--- src/rtl/bcd_pkg.sv ---
// Purpose: shared BCD definitions (FSM encoding, digit width, add-3 correction constants).
// Latency: none, declarations only.
// Backpressure: none, declarations only.
package bcd_pkg;

    localparam int BCD_DIGIT_W = 4;

    // A digit of 5 or more doubles into 10 or more, so it is pre-corrected by 3 before the shift.
    localparam logic [BCD_DIGIT_W-1:0] ADJ_THRESH = 4'd5;
    localparam logic [BCD_DIGIT_W-1:0] ADJ_VAL    = 4'd3;

    typedef enum logic {
        ST_IDLE  = 1'b0,
        ST_SHIFT = 1'b1
    } state_t;

endpackage

--- src/rtl/dabble_digit.sv ---
// Purpose: one double-dabble digit correction, out = (in >= 5) ? in + 3 : in.
// Latency: combinational.
// Backpressure: none, pure function of its input.
// Ports: din  - BCD digit before the shift
//        dout - corrected digit, ready to be shifted left by one
module dabble_digit
    import bcd_pkg::*;
(
    input  logic [BCD_DIGIT_W-1:0] din,
    output logic [BCD_DIGIT_W-1:0] dout
);

    always_comb begin
        dout = din;
        if (din >= ADJ_THRESH) begin
            dout = din + ADJ_VAL;
        end
    end

endmodule

--- src/rtl/bin_to_bcd_seq.sv ---
// Purpose: sequential binary-to-packed-BCD converter (shift-and-add-3), one bit per clock.
// Latency: done pulses in the cycle after BIN_W+1 edges counted from the accepting edge; one result per BIN_W+1 cycles.
// Backpressure: start is taken only while idle; start during busy is dropped, no queuing.
// Ports: clk, rst (sync, active high); start/bin_in request; busy, done pulse,
//        bcd_out (digit 0 in [3:0], held until next done), ovf (value exceeded 10^DIG-1).
module bin_to_bcd_seq
    import bcd_pkg::*;
#(
    parameter int BIN_W = 8,
    parameter int DIG   = 3
) (
    input  logic                         clk,
    input  logic                         rst,
    input  logic                         start,
    input  logic [BIN_W-1:0]             bin_in,
    output logic                         busy,
    output logic                         done,
    output logic [BCD_DIGIT_W*DIG-1:0]   bcd_out,
    output logic                         ovf
);

    localparam int WORK_W = BCD_DIGIT_W * DIG;
    localparam int CNT_W  = $clog2(BIN_W + 1);
    localparam logic [CNT_W-1:0] CNT_LAST = CNT_W'(BIN_W - 1);

    state_t              state;
    state_t              state_nxt;
    logic [CNT_W-1:0]    cnt;
    logic [BIN_W-1:0]    bin_reg;
    logic [WORK_W-1:0]   work_reg;
    logic                ovf_acc;

    logic                accept;
    logic                last;
    logic [WORK_W-1:0]   work_adj;
    logic [WORK_W-1:0]   work_shl;
    logic [BIN_W-1:0]    bin_shl;
    logic                bit_out;

    // ---------------- FSM ----------------
    always_ff @(posedge clk) begin
        if (rst) begin
            state <= ST_IDLE;
        end else begin
            state <= state_nxt;
        end
    end

    always_comb begin
        state_nxt = state;
        accept    = 1'b0;
        last      = 1'b0;
        case (state)
            ST_IDLE: begin
                if (start) begin
                    accept    = 1'b1;
                    state_nxt = ST_SHIFT;
                end
            end
            ST_SHIFT: begin
                if (cnt == CNT_LAST) begin
                    last      = 1'b1;
                    state_nxt = ST_IDLE;
                end
            end
            default: state_nxt = ST_IDLE;
        endcase
    end

    // ---------------- add-3 correction, one instance per digit ----------------
    for (genvar d = 0; d < DIG; d++) begin : g_digit
        dabble_digit u_digit (
            .din  (work_reg[d*BCD_DIGIT_W +: BCD_DIGIT_W]),
            .dout (work_adj[d*BCD_DIGIT_W +: BCD_DIGIT_W])
        );
    end

    // Shift {work, bin} left by one. The bit falling off the top digit is a
    // lost carry of 10^DIG, i.e. the value does not fit in DIG digits.
    assign bit_out  = work_adj[WORK_W-1];
    assign work_shl = {work_adj[WORK_W-2:0], bin_reg[BIN_W-1]};
    assign bin_shl  = bin_reg << 1;

    // ---------------- datapath and output registers ----------------
    always_ff @(posedge clk) begin
        if (rst) begin
            cnt      <= '0;
            bin_reg  <= '0;
            work_reg <= '0;
            ovf_acc  <= 1'b0;
            busy     <= 1'b0;
            done     <= 1'b0;
            bcd_out  <= '0;
            ovf      <= 1'b0;
        end else begin
            done <= 1'b0;
            if (accept) begin
                bin_reg  <= bin_in;
                work_reg <= '0;
                cnt      <= '0;
                ovf_acc  <= 1'b0;
                busy     <= 1'b1;
            end else if (state == ST_SHIFT) begin
                work_reg <= work_shl;
                bin_reg  <= bin_shl;
                ovf_acc  <= ovf_acc | bit_out;
                cnt      <= cnt + CNT_W'(1);
                if (last) begin
                    bcd_out <= work_shl;
                    ovf     <= ovf_acc | bit_out;
                    done    <= 1'b1;
                    busy    <= 1'b0;
                end
            end
        end
    end

endmodule

--- config.mk ---
export PLATFORM = ihp-sg13g2
export DESIGN_NAME = bin_to_bcd_seq
export DESIGN_NICKNAME = d
export VERILOG_FILES = /design/src/rtl/bcd_pkg.sv /design/src/rtl/dabble_digit.sv /design/src/rtl/bin_to_bcd_seq.sv
export SDC_FILE = /design/constraint.sdc
export NUM_CORES = 1
export LEC_CHECK = 0
export CORE_ASPECT_RATIO = 0.6
export CORE_UTILIZATION = 55
export DETAILED_ROUTE_END_ITERATION = 10
export DONT_BUFFER_PORTS = 1
export PLACE_DENSITY = 0.77
export SLEW_MARGIN = 40
export SYNTH_ARGS = -nofsm -noshare
export SYNTH_HDL_FRONTEND = slang
export SYNTH_SLANG_ARGS = --single-unit
export TNS_END_PERCENT = 10
--- constraint.sdc ---
create_clock -name clk -period 2.3 [get_ports clk]
set_input_delay 0.115 -clock clk [delete_from_list [all_inputs] [get_ports clk]]
set_output_delay 0.115 -clock clk [all_outputs]
set_load 0.005 [all_outputs]
Word-level counts from Yosys, hierarchy flattened:

Index checks and enable logic that the tools add are counted.

* register bits: 41
* input port bits: 11
* output and inout bits: 15

* $lt $le $gt $ge: 3
* equal/unequal tests: 1
* $add $sub $neg: 4
* bitwise logic cells: 3
* reduce and logical (&&, ||, !) cells: 6
* mux-type cells: 15

Operators with widths (number)
* 2-to-1 mux 8 bit: 2
* adder 4 x 2 -> 4 bit, second input constant: 3
* greater-or-equal comparator 4 x 3 -> 1 bit, second input constant: 3
* 2-to-1 mux 4 bit: 3
* 2-to-1 mux 1 bit: 9
* adder 4 x 1 -> 4 bit, second input constant: 1
* equality test 4 x 3 -> 1 bit, second input constant: 1
* nonzero test 2 bit: 2
* AND reduction 3 bit: 1
* OR reduction 3 bit: 1
* inverter 1 bit: 2
* one-hot mux 1 bit (2 select lines): 1
* AND reduction 2 bit: 1
* OR reduction 2 bit: 1
* OR 1 bit: 1

Logic depth before layout (Yosys ltp):

Gate-level depths: netlist (run 1).

* depth in word-level cells: 6
* depth in mapped cells: 5

Cells and area by module:

Synthesis (run 1) repeated with hierarchy kept, for this count alone.

* cells, all modules: 225
* area total of the unflattened synthesis: 3801.1 um2

Modules (own cells, without submodules)
* bin_to_bcd_seq: area each 3371.2 um2, cells an instance 186, times used 1
* dabble_digit: area each 143.3 um2, cells an instance 13, times used 3

Least setup slack after synthesis (run 1):

No wires, ideal clock.

* path type: register -> register
* from: register cnt[0]
* to: register bcd_out[8]
* stages on the path, launching flop included: 6
* data arrival time: 0.713 ns
* slack: 1.459 ns
* data required time: 2.172 ns
* path buffers: 2
* period minus slack after synthesis: 0.841 ns
* library setup time: 0.128 ns
* path through: dfrbpq_1 nand4_1 or3_1 buf_4 buf_16 o21ai_1

* longest elaborated chain between the ends: 4

RTL lines
* start, declared: line bin_to_bcd_seq.sv:28 `logic [CNT_W-1:0] cnt;`
* start signal, assigned: line bin_to_bcd_seq.sv:107 `cnt <= cnt + CNT_W'(1);`
* equality test 4 x 3 -> 1 bit: line bin_to_bcd_seq.sv:61 `if (cnt == CNT_LAST) begin`
* 2-to-1 mux 1 bit: line bin_to_bcd_seq.sv:61
* 2-to-1 mux 1 bit: line bin_to_bcd_seq.sv:53 `case (state)`
* AND reduction 3 bit (no source line)
* end signal, assigned: line bin_to_bcd_seq.sv:109 `bcd_out <= work_shl;`
* end, declared: line bin_to_bcd_seq.sv:18 `output logic [BCD_DIGIT_W*DIG-1:0] bcd_out,`

No other way between the ends.
A chain may end at the register's enable or synchronous reset.

Final worst setup path (run 1):

Ends and elaborated chain as after synthesis.

==> results of run 1 <==
final cells by class:
| cell class | count | share of cell area, % |
|---|---|---|
| Clock buffer | 9 | 3.20 |
| Clock inverter | 7 | 0.933 |
| Inverter | 10 | 1.33 |
| Multi-Input combinational cell | 156 | 35.3 |
| Sequential cell | 41 | 49.2 |
| Tie cell | 41 | 7.29 |
| Timing Repair Buffer | 13 | 2.75 |
layer usage:
| layer | vias to the layer above | part of all wire [%] | global-route usage (%) |
|---|---|---|---|
| Metal2 | 650 | 51 | 14.1 |
| Metal5 | - | 0 | 0 |
| Metal4 | 0 | 0.93 | 0 |
| Metal3 | 12 | 48 | 9.87 |
| Metal1 | 839 | - | - |
worst paths after layout:
kind,cells past startpoint,slack [ns],end
setup / recovery,4,1.18,bcd_out[8]
hold / removal,2,0.01,bin_reg[0]
setup reg to reg,4,1.18,bcd_out[8]
hold reg to reg,2,0.29,ovf_acc
power groups by stage:
stage / Sequential [uW] / Clock (uW) / Combinational (uW)
6_report: 994 / 317 / 67.4
5_1_grt: 995 / 360 / 76.7
4_1_cts: 994 / 324 / 65.5
3_5_place_dp: 1010 / 0 / 63.0
3_3_place_gp: 1010 / 0 / 62.0
2_1_floorplan: 1000 / 0 / 55.9
worst reg2reg max path: cells and delay by family, from the launching register on:
kind / cells / stage delay [ns]
simple gates: 2 / 0.44
buf+inv: 1 / 0.19
flops: 1 / 0.23
compound gates: 1 / 0.13
kinds of logic after synthesis:
group / count (synthesis) / synth area share (%)
compound gates: 64 / 16.5
xor+xnor: 6 / 2.39
buf+inv: 21 / 5.22
flops: 41 / 55.1
mux: 6 / 2.98
other cells: 1 / 0.199
simple gates: 80 / 17.7
cells in the final DEF, fill, tap and decap left out:
master         netlist  layout
dfrbpq_1            41      41
tiehi                1      41
nand2_1             33      33
o21ai_1             28      28
a21oi_1             28      28
nor2_1              20      20
inv_1               10      17
buf_1                3      11
buf_4                1       9
mux2_1               6       6
nand3_1              5       5
nand2b_1             5       5
a22oi_1              5       5
and2_1               4       4
xnor2_1              4       4
nor3_1               4       4
nor2b_1              3       3
a21o_1               2       2
or2_1                2       2
xor2_1               2       2
dlygate4sd3_1        0       2
nor2b_2              1       1
nand4_1              1       1
or3_1                1       1
and4_1               1       1
a21oi_2              1       1
through the flow:
step	setup WS, ns	total power, uW	hold slack [ns]	instance area [um^2]
after global routing	1.06	1430	0.00789	4080
after CTS	1.15	1380	0.00739	4070
after detailed placement	1.17	1070	0.174	3880
after global placement	1.22	1070	0.173	3880
after floorplan	1.46	1060	0.242	3940
final	1.18	1380	0.0132	4080
timing repair:
action                                 4_1_cts  5_1_grt
endpoints found under the hold margin        8        1
hold buffers                                 1        1
setup buffers                                0        0
==> run summary, run 1 <==
RSZ-0062 raised after global routing - no
max-fanout violation count - 0
Via Count - 1501
TAP cells - 0
average wire per standard cell - 19.3 um
CP top delay family - simple AND/OR/NAND/NOR gates
chip width - 140 um
Crit Path Class - reg2reg
fin cells - 277
Root Driver - buf_4
Yosys Warn Count - 1
post-synth top area share - 55.1%
Post-DP HPWL - 4.08 mm
Tot GR Track Use - 5.86%
Net Sw Power - 216 uW
H-tree depth - 3
final wirelength - 5.36 mm
Layout area overhead - 11.9%
clk slew on worst S/H paths - 0.04 ns
headroom to the max-slew limit - 91.5%
leading area contributor after synthesis - dfrbpq_1
DR DRC count - 0
ys flop type - dfrbpq_1
Vias/cell - 5.42
CP endpoint kind - flip-flop
setup violators final - 0
worst r2r src - cnt[0]
multi-input logic area - 0.00144 mm^2
die area - 0.0137 mm^2
drt pass-1 iters - 4
largest net degree at the start of global routing - 13
Fin. Hold Viols - 0
sequential area share after synthesis - 55.1%
nets - 283
std cell rows - 16
first-pass GRT wire length - 8.95 mm
maxcap violations - 0
fin crit share - 48.8%
Num CTS Buffers - 9
Setup TNS - 0 ns
final core utilization - 64.5%
Placed Cells - 259
Startpoint Class - flip-flop
synth cell count leaders - 41 x dfrbpq_1, 33 x nand2_1, 28 x a21oi_1, 28 x o21ai_1, 20 x nor2_1
peak supply drop - 0.00262 V
DR WL Metal3 - 2.55 mm
initial antenna violation count - 0
Ant. Diodes - 0
Area contributors post-synth - dfrbpq_1 55%, a21oi_1 7.0%, o21ai_1 7.0%
Die H - 98.1 um
WP data arrival - 1.21 ns
Syn Area/Cell - 16.7 um^2
layout cell share with drive strength beyond 1 - 3.97%
# port buffers - 0
Hold Crit Class - in2reg
min Tclk post-route - 1.12 ns
register bit total from synthesis - 41
Initial Utilization - 57.7%
Pleak - 0.158 uW
post-synthesis cell area - 0.00365 mm^2
CTS max path bufs - 2
fin. max-slew vios - 0
Max stage delay on crit path - 0.28 ns
post-synthesis instance total - 219
most frequent cell after synthesis - dfrbpq_1
hold_sp - start
Post-DRT Antenna Nets - 0
Clock Sinks - 41
Clk pwr share - 23.0%
Core ar. - 0.00633 mm^2
sw frac - 15.7%
Sequential Area - 0.00201 mm^2
TritonCTS clock tree - done
Metal4 routed WL - 50 um
vias in the first global route - 1550
Critical Path Source - cnt[0]
Slew @ Worst Pin - 0.212 ns
Netlist cell types - 27
PostCTS Resize Cnt - 0
P per Cell Area - 337 mW/mm^2
critical path, cell by cell - nand4_1 > or3_1 > buf_1 > o21ai_1
1st-iter DRT viols - 63
RePlAce Congestion - 0.455
CP bufs+invs - 1
Congestion Overflow GR - 0
P_int - 1160 uW
IO Count - 26
worst path required time - 2.39 ns
status - completed
fmax - 891 MHz
worst skew pair latency - 0.22 ns
sequential share of power - 72.1%
crit-path max FO - 8
worst clock skew - 0.00495 ns
Metal2 Wirelength - 2.75 mm
critical path's slowest cell - or3_1
Fillers - 317
Combinational Power Share - 4.9%
(Power assumes the default switching activity.)
==> run 2: changes to the inputs <==
--- a/config.mk
+++ b/config.mk
@@ -5,11 +5,12 @@
 export SDC_FILE = /design/constraint.sdc
 export NUM_CORES = 1
 export LEC_CHECK = 0
+export ABC_AREA = 1
 export CORE_ASPECT_RATIO = 0.6
 export CORE_UTILIZATION = 55
 export DETAILED_ROUTE_END_ITERATION = 10
 export DONT_BUFFER_PORTS = 1
-export PLACE_DENSITY = 0.77
+export PLACE_DENSITY = 0.8
 export SLEW_MARGIN = 40
 export SYNTH_ARGS = -nofsm -noshare
 export SYNTH_HDL_FRONTEND = slang
==> constraint.sdc (replaced) <==
create_clock -name clk -period 0.94 [get_ports clk]
set_input_delay 0.047 -clock clk [delete_from_list [all_inputs] [get_ports clk]]
set_output_delay 0.047 -clock clk [all_outputs]
set_load 0.005 [all_outputs]
==> run 2 against run 1 <==
The flow now finishes with violations (negative setup slack). Clock-buffer cell count stayed put. Critical path depth is 3 higher. Synthesized cell count rose by 2.7%. Largest cell class unchanged. Highest routed layer unchanged.
==> run summary, run 2 <==
status - finished, violations left
failing checks - negative setup slack
TritonCTS clock tree - done
Ant. Diodes - 0
first-pass GRT wire length - 9.76 mm
most frequent cell after synthesis - nand2_1
sequential share of power - 70.7%
R2R depth - 7
max-fanout violation count - 0
headroom to the max-slew limit - 93.4%
Fin. Hold Viols - 0
IO Count - 26
Initial Utilization - 56.8%
Slew @ Worst Pin - 0.166 ns
die area - 0.0135 mm^2
drt pass-1 iters - 4
Num CTS Buffers - 9
register bit total from synthesis - 41
initial antenna violation count - 0
fmax - 1040 MHz
largest family of logic cells by synthesized area - simple AND/OR/NAND/NOR gates
Die H - 97.2 um
fin. max-slew vios - 0
fin crit share - 102%
Pwr Total - 3460 uW
std cell rows - 16
commonest non-fill, non-tap cell in the layout - nand2_1
Compound-Gate Fraction of Synth Area - 13.9%
Post-DRT Antenna Nets - 0
post-synthesis cell area - 0.00354 mm^2
vias in the first global route - 1613
H-tree depth - 3
Startpoint Class - flip-flop
Reg2Reg Setup Slack - -0.02 ns
final wirelength - 6.06 mm
Pleak - 0.144 uW
Via Count - 1609
WP data arrival - 1.06 ns
Crit Path Class - reg2reg
CP endpoint kind - flip-flop
worst clock skew - 0.00498 ns
Setup TNS - -0.0488 ns
CP top delay family - simple AND/OR/NAND/NOR gates
commonest non-fill, non-tap cells in the layout - 50 x nand2_1, 41 x tiehi, 40 x dfrbpq_1
Area contributors post-synth - dfrbpq_1 57%, nand2_1 10%, o21ai_1 6.1%
synth cell count leaders - 51 x nand2_1, 41 x dfrbpq_1, 24 x o21ai_1, 23 x inv_1, 20 x a21oi_1
Post-DP HPWL - 4.36 mm
1st-iter DRT viols - 115
largest net degree at the start of global routing - 10
TAP cells - 0
Combinational Power Share - 7.1%
most frequent CP cell - nand2_2
Max stage delay on crit path - 0.21 ns
Tot GR Track Use - 6.73%
worst path required time - 1.04 ns
sequential area share after synthesis - 56.7%
leading area contributor after synthesis - dfrbpq_1
Vias/cell - 5.22
simple-gate share of the synthesized area - 21.5%
average wire per standard cell - 19.7 um
Placed Cells - 274
RSZ-0062 raised after global routing - yes
Net Sw Power - 569 uW
Clk pwr share - 22.2%
Congestion Overflow GR - 0
setup violators final - 6
worst skew pair latency - 0.23 ns
Root Driver - buf_4
Syn Area/Cell - 15.7 um^2
Post-Place Setup Slack - -0.0185 ns
Worst Hold Depth - 4
hold_sp - rst
CTS max path bufs - 2
WP depth - 7
post-synth top area share - 56.7%
Yosys Warn Count - 1
clk slew on worst S/H paths - 0.04 ns
Worst Hold End - bcd_out[1]
post-synthesis instance total - 225
CP bufs+invs - 2
P_int - 2900 uW
Netlist cell types - 20
worst r2r src - state
crit-path max FO - 6
Layout area overhead - 21.6%
nets - 314
Core ar. - 0.00624 mm^2
RePlAce Congestion - 0.452
Reg2Reg Capture Point - bcd_out[0]
chip width - 139 um
setup ws final - -0.0233 ns
Clock Sinks - 41
maxcap violations - 0
critical path's slowest cell - dfrbpq_2
min Tclk post-route - 0.963 ns
fin cells - 308
P per Cell Area - 804 mW/mm^2
multiplexer share of the synthesized area - 0%
sw frac - 16.4%
peak supply drop - 0.00992 V
critical path, cell by cell - nand2_2 > inv_2 > nand2_2 > nor3_2 > nand2_2 > buf_8 > o21ai_1
XOR/XNOR share of the synthesized area - 1.23%
DR DRC count - 0
ys flop type - dfrbpq_1
Hold Crit Class - in2reg
layout cell share with drive strength beyond 1 - 11.4%
# port buffers - 0
-- run 2: cell types whose count changed after synthesis, moves of 6 or more --
cell	change
nand2_1	+18
nor2b_1	+14
inv_1	+13
a21oi_1	-8
mux2_1	-6
-- run 2: how the worst max path moves through the flow --
stage | startpoint | end
after floorplan | state | bcd_out[9]
after global placement | state | ovf
after detailed placement | state | bcd_out[0]
after CTS | state | bcd_out[2]
after global routing | cnt[0] | bcd_out[0]
final | state | bcd_out[0]
-- run 2: worst register-to-register path, delay by kind of cell (launching register included) --
family	cells	stage delay, ns
flops	1	0.21
compound gates	1	0.10
simple gates	4	0.36
buf+inv	2	0.16
-- run 2: final cells by class --
class	count	area, um^2
multi-input combinational	150	1300
sequential	41	2010
tie	41	298
clock buffer	9	131
timing repair buffer	34	377
inverter	26	152
fill	299	1930
clock inverter	7	38.1
-- run 2: kinds of logic after synthesis --
| logic type | count (synthesis) |
|---|---|
| buffers and inverters | 33 |
| DFF | 41 |
| and+or+nand+nor | 95 |
| other | 1 |
| AOI/OAI and AO/OA | 52 |
| xor gates and xnor gates | 3 |
-- run 2: per-layer routing --
metal | GRT usage (%) | wire length [um] | vias up
Metal4 | 0 | 111 | 0
Metal2 | 16.1 | 3130 | 716
Metal5 | 0 | 0 | -
Metal1 | - | - | 873
Metal3 | 11.5 | 2820 | 20
-- run 2: repair_timing --
item                                    in CTS  in global routing
pin swaps                                    0                  5
gates resized for setup                      6                 12
hold buffers                                10                  0
endpoints found under the hold margin       10                  0
endpoints found under the setup margin      16                 33
setup buffers                                0                  7
-- run 2: stage by stage --
| stage | hold slack (ns) | utilization (%) | instance area (um^2) |
|---|---|---|---|
| floorplan | 0.161 | - | 3830 |
| global placement | 0.104 | 62.0 | 3870 |
| detailed placement | 0.105 | 62.0 | 3870 |
| CTS | 0.0428 | 67.5 | 4210 |
| global route | 0.0411 | 69.0 | 4310 |
| finish | 0.0571 | 69.0 | 4310 |
-- run 2: power groups by stage --
| stage | clock network, uW | registers (uW) | logic [uW] |
|---|---|---|---|
| after global routing | 863 | 2450 | 281 |
| after detailed placement | 0 | 2470 | 199 |
| after global placement | 0 | 2470 | 194 |
| final | 769 | 2450 | 247 |
| after CTS | 794 | 2450 | 229 |
| after floorplan | 0 | 2470 | 163 |
==> run 3: changes to the inputs <==
--- a/config.mk
+++ b/config.mk
@@ -7,10 +7,10 @@
 export LEC_CHECK = 0
 export ABC_AREA = 1
 export CORE_ASPECT_RATIO = 0.6
-export CORE_UTILIZATION = 55
+export CORE_UTILIZATION = 50
 export DETAILED_ROUTE_END_ITERATION = 10
 export DONT_BUFFER_PORTS = 1
-export PLACE_DENSITY = 0.8
+export PLACE_DENSITY = 0.74
 export SLEW_MARGIN = 40
 export SYNTH_ARGS = -nofsm -noshare
 export SYNTH_HDL_FRONTEND = slang
==> run 3 against run 2 <==
Fmax up 3.4%. First-iteration DRC count down 25%. Non-clock buffer count unchanged. The flow now finishes without violations. Clock-buffer cell count unchanged. Wire length up 2.6%. Setup slack better by 0.032 ns.
==> run summary, run 3 (synthesis gave the netlist of run 2 again) <==
status - completed
Layout area overhead - 24.1%
Critical Path Source - state
nets - 314
peak supply drop - 0.00653 V
RSZ-0062 raised after global routing - yes
Hold Crit Class - in2reg
P per Cell Area - 793 mW/mm^2
worst r2r src - state
Slew @ Worst Pin - 0.170 ns
first-pass GRT wire length - 9.91 mm
min Tclk post-route - 0.931 ns
Post-Place Setup Slack - 0.00627 ns
setup violators final - 0
worst clock skew - 0.00467 ns
std cell rows - 16
Reg2Reg Setup Slack - 0.009 ns
fmax - 1070 MHz
chip width - 144 um
clk slew on worst S/H paths - 0.04 ns
maxcap violations - 0
Crit Path Class - reg2reg
Die H - 100 um
fin. max-slew vios - 0
DR WL Metal3 - 2.72 mm
final wirelength - 6.22 mm
Setup TNS - 0 ns
R2R depth - 9
worst skew pair latency - 0.23 ns
setup ws final - 0.00852 ns
max-fanout violation count - 0
CP endpoint kind - flip-flop
die area - 0.0144 mm^2
Tot GR Track Use - 6.48%
Congestion Overflow GR - 0
Worst Setup EP - bcd_out[9]
vias in the first global route - 1698
top layer in use - Metal4
Reg2Reg Capture Point - bcd_out[9]
Post-DP HPWL - 4.57 mm
Root Driver - buf_4
commonest non-fill, non-tap cell in the layout - nand2_1
largest net degree at the start of global routing - 9
Startpoint Class - flip-flop
crit-path max FO - 6
TAP cells - 0
Pleak - 0.155 uW
TritonCTS clock tree - done
Ant. Diodes - 0
IO Count - 26
RePlAce Congestion - 0.448
WP data arrival - 1.04 ns
Vias/cell - 5.13
average wire per standard cell - 20.2 um
worst path required time - 1.05 ns
1st-iter DRT viols - 86
# port buffers - 0
Metal4 routed WL - 105 um
Core ar. - 0.00653 mm^2
H-tree depth - 3
Fin. Hold Viols - 0
drt pass-1 iters - 4
fin crit share - 99.1%
commonest non-fill, non-tap cells in the layout - 42 x nand2_1, 41 x tiehi, 39 x dfrbpq_1
Via Count - 1580
Metal2 Wirelength - 3.40 mm
DR DRC count - 0
Post-DRT Antenna Nets - 0
layout cell share with drive strength beyond 1 - 15.3%
initial antenna violation count - 0
CTS max path bufs - 2
Num CTS Buffers - 9
Initial Utilization - 54.2%
headroom to the max-slew limit - 93.2%
Clock Sinks - 41
run 3: changes by cell type in the layout (fill, tap and decap cells not counted), sizes merged:
| cell | delta |
|---|---|
| buf | -1 |
| dlygate4sd3 | +1 |
run 3: worst min-delay path by stage:
stage,start,to,slack [ns],cells after the start
finish,rst,state,0.04,4
global route,rst,state,0.02,4
CTS,rst,done,0.04,3
detailed placement,rst,bin_reg[2],0.10,1
global placement,rst,bin_reg[2],0.10,1
floorplan,bin_in[2],bin_reg[2],0.16,2
run 3: what timing repair did:
item	CTS	global route
endpoints found under the hold margin	9	1
setup buffers	0	1
gates cloned	0	0
hold buffers	10	1
resized for setup	1	27
pin swaps	0	4
setup endpoints to repair	2	30
run 3: final cells by class:
type,count,area (um^2)
clock buffer,9,131
clock inverter,7,38.1
tie,41,298
inverter,26,154
multi-input combinational,150,1340
fill,326,2140
sequential,41,2010
timing repair buffer,34,423
run 3: layer usage:
metal,vias up,global-route usage [%]
Metal1,883,-
Metal2,678,16.0
Metal3,19,10.6
Metal4,0,0
Metal5,-,0
run 3: power breakdown:
group | internal, uW | switching, uW
clock network | 374 | 400
registers | 2420 | 26.6
logic | 113 | 151
run 3: worst max-delay path, cell delays in order, from the launching register on:
cell,delay [ns]
dfrbpq_2,0.21
nand2_2,0.05
inv_2,0.04
nand2_2,0.05
nor3_2,0.12
buf_2,0.10
nor2_2,0.06
buf_8,0.09
nand2_2,0.03
o21ai_1,0.05
run 3: per-stage QoR:
step / hold WS [ns] / std cells / utilization [%] / cell area, um^2 / total power [uW]
floorplan: 0.161 / 265 / - / 3830 / 2630
global placement: 0.104 / 280 / 60.2 / 3930 / 2680
detailed placement: 0.105 / 280 / 60.2 / 3930 / 2680
CTS: 0.0362 / 306 / 65.3 / 4260 / 3480
global route: 0.0196 / 308 / 67.3 / 4400 / 3620
finish: 0.0376 / 308 / 67.3 / 4400 / 3490
